**src/rtl/freq_meter_pkg.sv**
```systemverilog
// Shared types and elaboration helpers for the frequency meter blocks.
// Users: freq_gate_count_module, signal_sync_edge_module.
package freq_meter_pkg;

   typedef enum logic [2:0] {
      IDLE,
      ARM,
      GATE,
      CALC,
      DONE
   } state_e;

   // Headroom for the constant-multiply step of the scaled result.
   localparam int CALC_EXT_W = 32;

   function automatic int log2_of(input int v);
      int r;
      r = 0;
      for (int i = 0; i < 31; i++) begin
         if ((1 << i) <= v) r = i;
      end
      return r;
   endfunction

   function automatic int scale_of(input int clk_hz, input int gate);
      return clk_hz / gate;
   endfunction

   function automatic int gate_cnt_w(input int gate);
      return (gate <= 2) ? 1 : $clog2(gate);
   endfunction

   function automatic logic [63:0] sat_limit(input int w);
      return {64{1'b1}} >> (64 - w);
   endfunction

endpackage

```
**src/rtl/signal_sync_edge_module.sv**
```systemverilog
// Two-flop synchronizer plus a third flop for rising-edge detection.
// Reusable by any block sampling an asynchronous pulse train.
module signal_sync_edge_module (
   input  logic clk,
   input  logic rst,
   input  logic d_in,
   output logic rise
);

   logic s1_q, s2_q, s3_q;
   logic s1_d, s2_d, s3_d;

   always_comb begin
      s1_d = d_in;
      s2_d = s1_q;
      s3_d = s2_q;
   end

   always_ff @(posedge clk or posedge rst) begin
      if (rst) begin
         s1_q <= 1'b0;
         s2_q <= 1'b0;
         s3_q <= 1'b0;
      end else begin
         s1_q <= s1_d;
         s2_q <= s2_d;
         s3_q <= s3_d;
      end
   end

   assign rise = s2_q & ~s3_q;

endmodule

```
**src/rtl/freq_gate_count_module.sv**
```systemverilog
// Gated edge counter for the prescaled signal; scales the count to Hz.
// FREQ_AUTO_RESTART_EN: re-arm after every result for continuous measurement.
module freq_gate_count_module
   import freq_meter_pkg::*;
#(
   parameter int CLK_HZ      = 50000000,
   parameter int GATE_CYCLES = 50000000,
   parameter int PRESCALE    = 16,
   parameter int CNT_W       = 32
) (
   input  logic             clk,
   input  logic             rst,
   input  logic             signal_in1,
   input  logic             start,
   output logic             busy,
   output logic             done,
   output logic [CNT_W-1:0] freq_out,
   output logic             overflow,
   output logic             timeout
);

   localparam int P_LOG2 = log2_of(PRESCALE);
   localparam int SCALE  = scale_of(CLK_HZ, GATE_CYCLES);
   localparam int GC_W   = gate_cnt_w(GATE_CYCLES);
   localparam int RES_W  = CNT_W + P_LOG2 + CALC_EXT_W;

   localparam logic [GC_W-1:0]  GC_LAST = GC_W'(GATE_CYCLES - 1);
   localparam logic [CNT_W-1:0] CNT_MAX = CNT_W'(sat_limit(CNT_W));
   localparam logic [RES_W-1:0] SCALE_R = RES_W'(SCALE);

   state_e           state_q, state_d;
   logic [GC_W-1:0]  gate_cnt_q, gate_cnt_d;
   logic [CNT_W-1:0] edge_cnt_q, edge_cnt_d;
   logic             ovf_q, ovf_d;
   logic [CNT_W-1:0] freq_q, freq_d;
   logic             ovf_out_q, ovf_out_d;
   logic             tmo_q, tmo_d;
   logic             rise;
   logic [RES_W-1:0] res;
   logic             res_sat;

   signal_sync_edge_module u_sync (
      .clk  (clk),
      .rst  (rst),
      .d_in (signal_in1),
      .rise (rise)
   );

   always_comb begin
      state_d    = state_q;
      gate_cnt_d = gate_cnt_q;
      edge_cnt_d = edge_cnt_q;
      ovf_d      = ovf_q;
      freq_d     = freq_q;
      ovf_out_d  = ovf_out_q;
      tmo_d      = tmo_q;
      res        = (RES_W'(edge_cnt_q) << P_LOG2) * SCALE_R;
      res_sat    = |res[RES_W-1:CNT_W];
      unique case (state_q)
         IDLE: begin
            if (start) begin
               state_d    = ARM;
               gate_cnt_d = '0;
               edge_cnt_d = '0;
               ovf_d      = 1'b0;
            end
         end
         ARM: begin
            // The arming edge only opens the window; it is not counted.
            if (rise) begin
               state_d    = GATE;
               gate_cnt_d = '0;
            end else if (gate_cnt_q == GC_LAST) begin
               state_d   = DONE;
               freq_d    = '0;
               ovf_out_d = 1'b0;
               tmo_d     = 1'b1;
            end else begin
               gate_cnt_d = gate_cnt_q + GC_W'(1);
            end
         end
         GATE: begin
            if (rise) begin
               if (edge_cnt_q == CNT_MAX) ovf_d = 1'b1;
               else edge_cnt_d = edge_cnt_q + CNT_W'(1);
            end
            if (gate_cnt_q == GC_LAST) state_d = CALC;
            else gate_cnt_d = gate_cnt_q + GC_W'(1);
         end
         CALC: begin
            state_d   = DONE;
            freq_d    = res_sat ? CNT_MAX : res[CNT_W-1:0];
            ovf_out_d = ovf_q | res_sat;
            tmo_d     = 1'b0;
         end
         DONE: begin
`ifdef FREQ_AUTO_RESTART_EN
            state_d    = ARM;
            gate_cnt_d = '0;
            edge_cnt_d = '0;
            ovf_d      = 1'b0;
`else
            state_d = IDLE;
`endif
         end
         default: state_d = IDLE;
      endcase
   end

   always_ff @(posedge clk or posedge rst) begin
      if (rst) begin
         state_q    <= IDLE;
         gate_cnt_q <= '0;
         edge_cnt_q <= '0;
         ovf_q      <= 1'b0;
         freq_q     <= '0;
         ovf_out_q  <= 1'b0;
         tmo_q      <= 1'b0;
      end else begin
         state_q    <= state_d;
         gate_cnt_q <= gate_cnt_d;
         edge_cnt_q <= edge_cnt_d;
         ovf_q      <= ovf_d;
         freq_q     <= freq_d;
         ovf_out_q  <= ovf_out_d;
         tmo_q      <= tmo_d;
      end
   end

`ifdef FREQ_AUTO_RESTART_EN
   assign busy = (state_q != IDLE);
`else
   assign busy = (state_q == ARM) || (state_q == GATE) || (state_q == CALC);
`endif
   assign done     = (state_q == DONE);
   assign freq_out = freq_q;
   assign overflow = ovf_out_q;
   assign timeout  = tmo_q;

endmodule
```
**config.mk**
```make
export PLATFORM = ihp-sg13g2
export DESIGN_NAME = freq_gate_count_module
export DESIGN_NICKNAME = d
export VERILOG_FILES = /design/src/rtl/freq_meter_pkg.sv /design/src/rtl/signal_sync_edge_module.sv /design/src/rtl/freq_gate_count_module.sv
export SDC_FILE = /design/constraint.sdc
export NUM_CORES = 1
export LEC_CHECK = 0
export BUFFER_PORTS_ARGS = -buffer_cell sg13g2_buf_2
export CORE_ASPECT_RATIO = 0.8
export CORE_UTILIZATION = 35
export CTS_BUF_LIST = sg13g2_buf_16
export CTS_CLUSTER_DIAMETER = 50
export CTS_CLUSTER_SIZE = 8
export DETAILED_ROUTE_END_ITERATION = 12
export PLACE_DENSITY = 0.52
export SETUP_SLACK_MARGIN = 0.2
export SLEW_MARGIN = 5
export SYNTH_ARGS = -nofsm -noshare
export SYNTH_HDL_FRONTEND = slang
export SYNTH_HIERARCHICAL = 1
export SYNTH_SLANG_ARGS = --single-unit
```
**constraint.sdc**
```tcl
create_clock -name clk -period 2.3 [get_ports clk]
set_input_delay 0.345 -clock clk [delete_from_list [all_inputs] [get_ports clk]]
set_output_delay 0.345 -clock clk [all_outputs]
set_load 0.01 [all_outputs]
```
==> summary.md, run 1 <==
| Metric | Value |
|---|---|
| First-pass DRT Iterations | `4` |
| HPWL after DPL | `14310 um` |
| Setup WS post-layout | `0.6195 ns` |
| Setup_tns | `0 ns` |
| Failing checks | `max-fanout violations` |
| Worst slew pin tran | `0.4799 ns` |
| PostCTS Resize Cnt | `0` |
| Vias per Instance | `6.941` |
| PortBufs | `39` |
| Crit start category | `flip-flop` |
| Setup Fix Bufs, Post-CTS | `0` |
| CP Cell Sequence | `nor4_1 > nand4_1 > nor4_2 > o21ai_1 > buf_1 > buf_1 > a21o_1` |
| Vias in the first global route | `4910` |
| IO Pins | `40` |
| Crit path kind | `flip-flop to flip-flop` |
| Worst Path Buf+Inv | `2` |
| CP delay by family, top | `simple AND/OR/NAND/NOR gates` |
| Num CTS Buffers | `17` |
| CP required | `2.40 ns` |
| Yosys warns | `4` |
| Sequential area share after synthesis | `0.4800` |
| Leakage | `1098 nW` |
| Max Fclk | `0.5950 GHz` |
| Clk buf depth | `2` |
| Clock latency on the worst-skew pair | `0.22 ns` |
| Clock sinks | `96` |
| Pwr per Cell Area | `534.1 nW/um^2` |
| Die Y | `184.7 um` |
| Max-slew headroom | `0.8086` |
| Peak supply drop | `6.377 mV` |
| Clock skew | `0.006278 ns` |
| GRT overflow | `0` |
| Hold slack | `0.1918 ns` |
| Total track usage | `0.06421` |
| Final Routed Wirelength | `19130 um` |
| DP Worst Slack | `0.5980 ns` |
| Status | `complete, but fails checks` |
| Worst-path clk slew | `0.02 ns` |
| Diodes inserted | `0` |
| Share of layout cells above drive strength 1 | `0.1070` |
| WL/cell | `28.05 um` |
| Largest fanout on the critical path | `8` |
| Synthesis-stage register bit count | `96` |
| Post-DRT Antenna Nets | `0` |
| Fin. max-slew vios | `0` |
| Die area | `41000 um^2` |
| Fillers | `1723` |
| N_taps | `0` |
| Fin nets | `688` |
| Max-fanout violation count | `1` |
| Vias | `4734` |
| Slowest stage cell, crit path | `nand4_1` |
| DRC viols | `0` |
| CTS HTree Levels | `4` |
| Starting Density | `0.3559` |
| GP Congestion | `0.4786` |
| Std-Cell Rows | `39` |
| Placement Cell Area | `10010 um^2` |
| Hold_buf cts | `0` |
| Clk Tree Root Cell | `buf_16` |
| Synth unique cells | `34` |
| WP data arrival | `1.78 ns` |
| Die W | `222.1 um` |
| Post-synth net total | `630` |
| Crit share post-route | `0.7307` |
| First-pass GRT wire length | `30830 um` |
| Post-Syn Area | `9798 um^2` |
| Worst min-delay path class | `flip-flop to flip-flop` |
| Area delta synth->final | `10.06%` |
| RSZ-0062 raised after global routing | `false` |
| Pin count of the biggest net entering global routing | `17` |
| Final hold vios | `0` |
| Final Critical Period | `1.681 ns` |
| Area of the core | `27530 um^2` |
| Final instance area | `10780 um^2` |
| Antenna violations before repair | `0` |
| Crit end category | `flip-flop` |
| Average size of a mapped cell | `15.65 um^2` |
| CTS tree | `built` |
| DR iter-0 viols | `222` |
| # setup viols final | `0` |
| CP max stage delay | `0.25 ns` |
| Number of max-cap violations | `0` |
| Synth Instances | `626` |
| Crit-path most repeated cell | `buf_1` |
[per-stage QoR]
step,utilization,power (mW),instances
3_3_place_gp,0.3637,4.195,665
3_5_place_dp,0.3637,4.218,665
6_report,0.3917,5.760,682
5_1_grt,0.3917,6.046,682
4_1_cts,0.3917,5.811,682
2_1_floorplan,-,3.777,626
[cells in the final DEF (no fill, tap or decap), types with 7 or more instances in the layout]
cell type | netlist | layout
nand2_1 | 39 | 39
nor3_1 | 19 | 19
nor2_1 | 35 | 35
nand3b_1 | 11 | 11
and2_1 | 11 | 11
dfrbpq_1 | 96 | 96
o21ai_1 | 44 | 44
buf_2 | 15 | 40
nand4_1 | 35 | 35
and3_1 | 7 | 7
a21o_1 | 39 | 39
a21oi_1 | 62 | 62
a22oi_1 | 15 | 15
a221oi_1 | 7 | 7
nand3_1 | 47 | 47
buf_1 | 34 | 56
buf_16 | 1 | 17
inv_1 | 50 | 49
[registers in the layout, summed over array words and instances (netlist names)]
register	count
edge_cnt_q	32
freq_out	29
gate_cnt_q	26
state_q	3
overflow	1
ovf_q	1
timeout	1
u_sync/s1_q	1
u_sync/s2_q	1
u_sync/s3_q	1
[cells in the mapped netlist]
cell      number  area share
nor2b_1        6      0.0056
nand3b_1      11       0.014
buf_16         1      0.0046
or2_1          4      0.0037
nor3_1        19       0.018
and4_1         6      0.0089
o21ai_1       44       0.041
and2_1        11       0.010
a21oi_2        3      0.0044
buf_8          3      0.0072
dfrbpq_1      96        0.48
nor2b_2        1      0.0013
nand4_1       35       0.039
buf_4          4      0.0059
nand2_1       39       0.029
nor2_2         3      0.0033
nor3_2         1      0.0017
a22oi_1       15       0.017
nand3_1       47       0.044
buf_2         15       0.014
a21o_1        39       0.051
buf_1         34       0.025
a21oi_1       62       0.057
nor4_1         5      0.0056
inv_1         50       0.028
or3_2          1      0.0015
a221oi_1       7       0.010
nor4_2         6       0.013
or4_1          6      0.0089
and3_1         7      0.0091
mux2_1         3      0.0056
nor2_1        35       0.026
nand2b_1       4      0.0037
or3_1          3      0.0039
[worst register-to-register path, stage by stage (launching register included)]
cell and delay, ns:
dfrbpq_1 0.22, nor4_1 0.17, nand4_1 0.25, nor4_2 0.20, o21ai_1 0.24, buf_1 0.21
buf_1 0.15, a21o_1 0.14
[per-layer routing]
layer / global-route usage / routed length [um]
Metal5: 0 / 20
Metal3: 0.1191 / 9923
Metal4: 0.001284 / 402
Metal2: 0.1376 / 8781
[report_power, final]
part / total [mW] / switching (mW) / internal, mW
Clock: 1.57 / 0.505 / 1.07
Combinational: 1.27 / 0.801 / 0.465
Sequential: 2.92 / 0.157 / 2.77
Total: 5.76 / 1.46 / 4.30
[cells by family (layout without fill, tap and decap cells)]
family / Yosys count / after routing / synth area share
DFF: 96 / 96 / 0.4800
muxes: 3 / 3 / 0.005556
buffers and inverters: 107 / 163 / 0.08463
and+or+nand+nor: 250 / 250 / 0.2496
AOI/OAI and AO/OA: 170 / 170 / 0.1801
[cell type report]
class | count | area (um^2) | area share
flip-flops and latches | 96 | 4703 | 0.4361
multi-input cells | 423 | 4266 | 0.3956
inverters | 50 | 274.0 | 0.02541
clock buffers | 17 | 771.1 | 0.07151
repair buffers | 96 | 769.3 | 0.07134
[path summary, 6_finish.rpt]
| kind | from | end | slack (ns) | cells past startpoint |
|---|---|---|---|---|
| worst max-delay path | gate_cnt_q[9]$_DFFE_PP0P_ | freq_out[5]$_DFFE_PP0P_ | 0.62 | 7 |
| worst min-delay path | u_sync/s1_q$_DFF_PP0_ | u_sync/s2_q$_DFF_PP0_ | 0.19 | 0 |
| worst max register to register | gate_cnt_q[9]$_DFFE_PP0P_ | freq_out[5]$_DFFE_PP0P_ | 0.62 | 7 |
| worst min register to register | u_sync/s1_q$_DFF_PP0_ | u_sync/s2_q$_DFF_PP0_ | 0.19 | 0 |
| max in group asynchronous | rst | freq_out[30]$_DFFE_PP0P_ | 1.23 | 5 |
| min in group asynchronous | rst | freq_out[21]$_DFFE_PP0P_ | 0.38 | 2 |
Power figures use the tool's default switching activity.
==> run 2: changes to the inputs <==
- clock period: 2.3 -> 1.5 ns (I/O delays scaled with it)
==> run 2 against run 1 <==
  * Count of clock-buffer cells in the layout stayed put
  * Final cell count increased by 13%
  * Utilization grew 4.1 points
  * Fmax grew 32%
  * Sequential power rose by 53%
  * The flow still finishes with violations (max-fanout violations)
  * Critical path type unchanged
  * Non-clock buffer count rose by 88
  * Sequential share of layout area is 3.9 points lower
  * Setup slack worse by 0.40 ns
==> summary.md, run 2 (same netlist as run 1, synthesis figures left out) <==
| Metric | Value |
|---|---|
| Status | `complete, but fails checks` |
| Failing checks | `max-fanout violations` |
| Die Y | `184.7 um` |
| # setup viols final | `0` |
| Multi-input gate area | `4331 um^2` |
| Max Fclk | `0.7834 GHz` |
| GP Congestion | `0.4867` |
| RSZ-0062 raised after global routing | `true` |
| Share of layout cells above drive strength 1 | `0.1961` |
| Vias per Instance | `6.377` |
| Peak supply drop | `9.719 mV` |
| Crit end category | `flip-flop` |
| Clock skew | `0.004823 ns` |
| IO Pins | `40` |
| Vias in the first global route | `5101` |
| WP data arrival | `1.38 ns` |
| CTS HTree Levels | `4` |
| Sw Pwr | `2.280 mW` |
| Leading cell type in the layout, fill and taps excluded | `buf_1` |
| GRT overflow | `0` |
| DRC viols | `0` |
| HPWL after DPL | `14600 um` |
| Total track usage | `0.06589` |
| Worst min-delay path class | `input pin to flip-flop` |
| Largest fanout on the critical path | `4` |
| Sequential power share | `0.489` |
| Sw frac | `0.2489` |
| Vias | `4910` |
| PortBufs | `39` |
| N_taps | `0` |
| Clock sinks | `96` |
| Final Critical Period | `1.276 ns` |
| Area of the core | `27530 um^2` |
| Num CTS Buffers | `17` |
| Flip-flop count of the largest register after layout | `32` |
| FF/Latch Area | `4739 um^2` |
| WL/cell | `25.78 um` |
| Setup_tns | `0 ns` |
| P_int | `6.880 mW` |
| Max-slew headroom | `0.9067` |
| Starting Density | `0.3559` |
| Worst-path clk slew | `0.02 ns` |
| Std-Cell Rows | `39` |
| Fin cells | `770` |
| Most frequent cells in the layout | `buf_1 (105), dfrbpq_1 (76), a21oi_1 (59), buf_2 (59), inv_1 (49)` |
| Comb power frac | `0.249` |
| Placed insts | `706` |
| Clock network power share | `0.261` |
| Final hold vios | `0` |
| Antenna violations before repair | `0` |
| Fin nets | `776` |
| Max-fanout violation count | `1` |
| First-pass GRT wire length | `31850 um` |
| Fin. max-slew vios | `0` |
| Largest reg by FF count | `edge_cnt_q` |
| First-pass DRT Iterations | `4` |
| Clk buf depth | `2` |
| Die W | `222.1 um` |
| Hold_buf cts | `0` |
| Die area | `41000 um^2` |
| Diodes inserted | `0` |
| Crit start category | `flip-flop` |
| Number of max-cap violations | `0` |
| Crit path kind | `flip-flop to flip-flop` |
| Fillers | `1702` |
| CTS tree | `built` |
| Final Routed Wirelength | `19850 um` |
| Pwr per Cell Area | `768.4 nW/um^2` |
| Crit share post-route | `0.8509` |
| Area delta synth->final | `21.68%` |
| Post-DRT Antenna Nets | `0` |
| CP required | `1.60 ns` |
| Clk Tree Root Cell | `buf_16` |
| Worst slew pin tran | `0.2340 ns` |
| Clock latency on the worst-skew pair | `0.22 ns` |
| Pin count of the biggest net entering global routing | `17` |
| Leakage | `1041 nW` |
| DR iter-0 viols | `253` |
-- run 2: cell count changes in the layout (fill, tap and decap cells not counted), sizes merged --
cell	delta
buf	+88
-- run 2: power groups by stage --
stage,Clock [mW],Combinational [mW],Sequential (mW)
floorplan,0,1.29,4.50
global placement,0,2.04,4.49
detailed placement,0,2.05,4.51
CTS,2.44,2.17,4.48
global route,2.54,2.56,4.54
finish,2.39,2.29,4.48
-- run 2: routing by layer --
| metal | vias up | wire length [um] | global-route usage |
|---|---|---|---|
| Metal5 | - | 0 | 0 |
| Metal4 | 0 | 310 | 0.0002140 |
| Metal3 | 57 | 9873 | 0.1203 |
| Metal2 | 2263 | 9670 | 0.1448 |
| Metal1 | 2590 | - | - |
-- run 2: area by class of cell --
type                            instances  area share
Clock buffer                           17     0.06468
Multi-Input combinational cell        423      0.3633
Sequential cell                        96      0.3975
Inverter                               50     0.02298
Timing Repair Buffer                  184      0.1516
-- run 2: path summary, 6_finish.rpt --
kind,startpoint,to,slack (ns),cells after the start
worst max-delay path,edge_cnt_q[13]$_DFFE_PP0P_,edge_cnt_q[31]$_DFFE_PP0P_,0.22,7
worst min-delay path,signal_in1,u_sync/s1_q$_DFF_PP0_,0.1,1
worst max register to register,edge_cnt_q[13]$_DFFE_PP0P_,edge_cnt_q[31]$_DFFE_PP0P_,0.22,7
worst min register to register,u_sync/s1_q$_DFF_PP0_,u_sync/s2_q$_DFF_PP0_,0.19,0
max in group asynchronous,rst,edge_cnt_q[2]$_DFFE_PP0P_,0.75,4
min in group asynchronous,rst,u_sync/s3_q$_DFF_PP0_,0.28,2
-- run 2: what timing repair did --
item | CTS | global route
pin swaps | 23 | 67
gates resized for setup | 22 | 62
setup buffers | 19 | 28
endpoints found under the hold margin | 0 | 0
endpoints found under the setup margin | 59 | 86
-- run 2: worst max-delay path, stage by stage (launching register included) --
cell	delay, ns
dfrbpq_2	0.19
nand4_1	0.18
nor4_2	0.22
buf_8	0.13
buf_8	0.07
nand4_1	0.14
or3_1	0.17
a21oi_2	0.05
-- run 2: through the flow --
step | area, um^2 | total power [mW] | util | worst slack [ns] | hold slack (ns)
4_1_cts | 11460 | 9.086 | 0.4163 | 0.1820 | 0.07536
2_1_floorplan | 9800 | 5.792 | - | 0.2126 | 0.1836
5_1_grt | 11920 | 9.640 | 0.4331 | 0.1166 | 0.07115
6_report | 11920 | 9.161 | 0.4331 | 0.2236 | 0.09679
3_5_place_dp | 10370 | 6.560 | 0.3768 | 0.07502 | 0.1842
3_3_place_gp | 10370 | 6.531 | 0.3768 | 0.09958 | 0.1841
==> run 3: changes to the inputs <==
- CORE_UTILIZATION: 35 -> 55
- PLACE_DENSITY: 0.52 -> 0.79
==> run 3 against run 2 <==
  * Utilization up 26 points
  * The flow still finishes with violations (max-fanout violations)
  * Critical path type unchanged
  * Sequential cell count unchanged
  * Final area increased by 1.8%
  * Sequential power barely moved
  * Count of clock-buffer cells in the layout is the same
  * Via count grew 10%
  * First-iteration DRC count up 84%
  * Critical endpoint is now timeout$_DFFE_PP0P_
  * Sequential share of layout area down 0.62 points
==> summary.md, run 3 (same netlist as run 1, synthesis figures left out) <==
| Metric | Value |
|---|---|
| # setup viols final | `0` |
| Hold depth | `1` |
| Worst-path clk slew | `0.03 ns` |
| Most frequent cells in the layout | `buf_1 (131), dfrbpq_1 (70), buf_2 (67)` |
| Worst flop-to-flop path endpoint | `timeout$_DFFE_PP0P_` |
| GP Congestion | `0.5106` |
| Slowest stage cell, crit path | `or4_1` |
| CTS HTree Levels | `4` |
| Metal2 wire length | `10440 um` |
| Sequential power share | `0.487` |
| Worst slew pin tran | `0.2468 ns` |
| Max-fanout violation count | `1` |
| Clk buf depth | `2` |
| Worst reg2reg path startpoint | `gate_cnt_q[21]$_DFFE_PP0P_` |
| Status | `complete, but fails checks` |
| PortBufs | `39` |
| WP data arrival | `1.46 ns` |
| Post-DRT Antenna Nets | `0` |
| First-pass DRT Iterations | `5` |
| CP delay by family, top | `simple AND/OR/NAND/NOR gates` |
| Final hold vios | `0` |
| Max-slew headroom | `0.9016` |
| Hold_sp | `signal_in1` |
| DR iter-0 viols | `466` |
| Fin. max-slew vios | `0` |
| Leading cell type in the layout, fill and taps excluded | `buf_1` |
| Pin count of the biggest net entering global routing | `17` |
| Sw frac | `0.2538` |
| CTS tree | `built` |
| Die W | `184.2 um` |
| Diodes inserted | `0` |
| Vias in the first global route | `5097` |
| Metal4 routed WL | `1367 um` |
| Reg2Reg Setup Slack | `0.13 ns` |
| Crit path kind | `flip-flop to flip-flop` |
| Utilization after layout | `0.6963` |
| CP max stage delay | `0.25 ns` |
| Largest reg by FF count | `edge_cnt_q` |
| Clk Tree Root Cell | `buf_16` |
| Total track usage | `0.09526` |
| Leakage | `425.1 nW` |
| CP Cell Sequence | `nand3_1 > or4_1 > nor4_2 > buf_1 > buf_1 > buf_2 > buf_1 > a21oi_2 > a21oi_2` |
| Number of max-cap violations | `0` |
| Failing checks | `max-fanout violations` |
| Antenna violations before repair | `0` |
| Flip-flop count of the largest register after layout | `32` |
| Crit start category | `flip-flop` |
| Comb power frac | `0.254` |
| N_taps | `0` |
| Fillers | `755` |
| GRT overflow | `0` |
| Std-Cell Rows | `31` |
| Clock latency on the worst-skew pair | `0.21 ns` |
| Final Critical Period | `1.373 ns` |
| Area delta synth->final | `23.91%` |
| Critical Path Stages | `9` |
| Reg2reg path depth | `9` |
| Peak supply drop | `19.40 mV` |
| P_int | `6.883 mW` |
| Pwr per Cell Area | `759.8 nW/um^2` |
| Worst hold path endpoint | `u_sync/s1_q$_DFF_PP0_` |
| Vias per Instance | `6.742` |
| Area of the core | `17440 um^2` |
| Num CTS Buffers | `17` |
| DRC viols | `0` |
| Largest fanout on the critical path | `4` |
| Final instance area | `12140 um^2` |
| Worst min-delay path class | `input pin to flip-flop` |
| Worst Path Buf+Inv | `4` |
| HPWL after DPL | `14230 um` |
| DP Worst Slack | `0.04240 ns` |
| RSZ-0062 raised after global routing | `true` |
| Placement Cell Area | `10340 um^2` |
| WL/cell | `26.33 um` |
| Setup WS post-layout | `0.1267 ns` |
| Share of layout cells above drive strength 1 | `0.2107` |
| Fin nets | `808` |
| Vias | `5407` |
| Die Y | `154.4 um` |
| Clock network power share | `0.259` |
| Metal3 WL | `9285 um` |
| Crit end category | `flip-flop` |
| Setup_tns | `0 ns` |
| Starting Density | `0.5619` |
| Final Routed Wirelength | `21120 um` |
| Die area | `28440 um^2` |
| Crit share post-route | `0.9156` |
| Max Fclk | `0.7282 GHz` |
| Sw Pwr | `2.341 mW` |
| First-pass GRT wire length | `32230 um` |
| Crit. Startpoint | `gate_cnt_q[21]$_DFFE_PP0P_` |
| CP required | `1.59 ns` |
| Crit-path most repeated cell | `buf_1` |
| Clock skew | `0.003440 ns` |
| IO Pins | `40` |
| Clock sinks | `96` |
[run 3: per-stage QoR]
step           power (mW)  std cells  hold WS (ns)
5_1_grt             9.606        802       0.08234
2_1_floorplan       5.792        626        0.1836
4_1_cts             8.963        749       0.08390
6_report            9.225        802        0.1007
3_3_place_gp        6.450        702        0.1851
3_5_place_dp        6.526        702        0.1909
[run 3: repair_timing]
action,CTS,global route
setup buffers,30,53
pin swaps,17,58
endpoints found under the setup margin,61,87
hold endpoints to repair,0,0
gates resized for setup,23,72
hold buffers,0,0
gates cloned,0,0
[run 3: worst max-delay path by stage]
stage,to
2_1_floorplan,gate_cnt_q[19]$_DFFE_PP0P_
3_3_place_gp,freq_out[7]$_DFFE_PP0P_
3_5_place_dp,gate_cnt_q[21]$_DFFE_PP0P_
4_1_cts,gate_cnt_q[21]$_DFFE_PP0P_
5_1_grt,timeout$_DFFE_PP0P_
6_report,timeout$_DFFE_PP0P_
[run 3: cell type report]
| type | count | area (um^2) | area share |
|---|---|---|---|
| clock buffer | 17 | 771.1 | 0.06352 |
| inverter | 50 | 275.8 | 0.02272 |
| multi-input combinational | 423 | 4384 | 0.3611 |
| sequential | 96 | 4750 | 0.3913 |
| timing repair buffer | 216 | 1960 | 0.1614 |
[run 3: routing by layer]
metal   up-vias  share of wire  global-route usage
Metal1     2654              -                   -
Metal2     2491           0.49              0.2354
Metal3      258           0.44              0.1527
Metal4        4          0.065            0.001739
Metal5        -         0.0010                   0
[run 3: power by group through the flow]
stage          sequential (mW)  clock [mW]  combinational [mW]
2_1_floorplan             4.50           0                1.29
4_1_cts                   4.48        2.41                2.07
6_report                  4.49        2.39                2.35
5_1_grt                   4.54        2.50                2.56
3_3_place_gp              4.49           0                1.96
3_5_place_dp              4.50           0                2.02
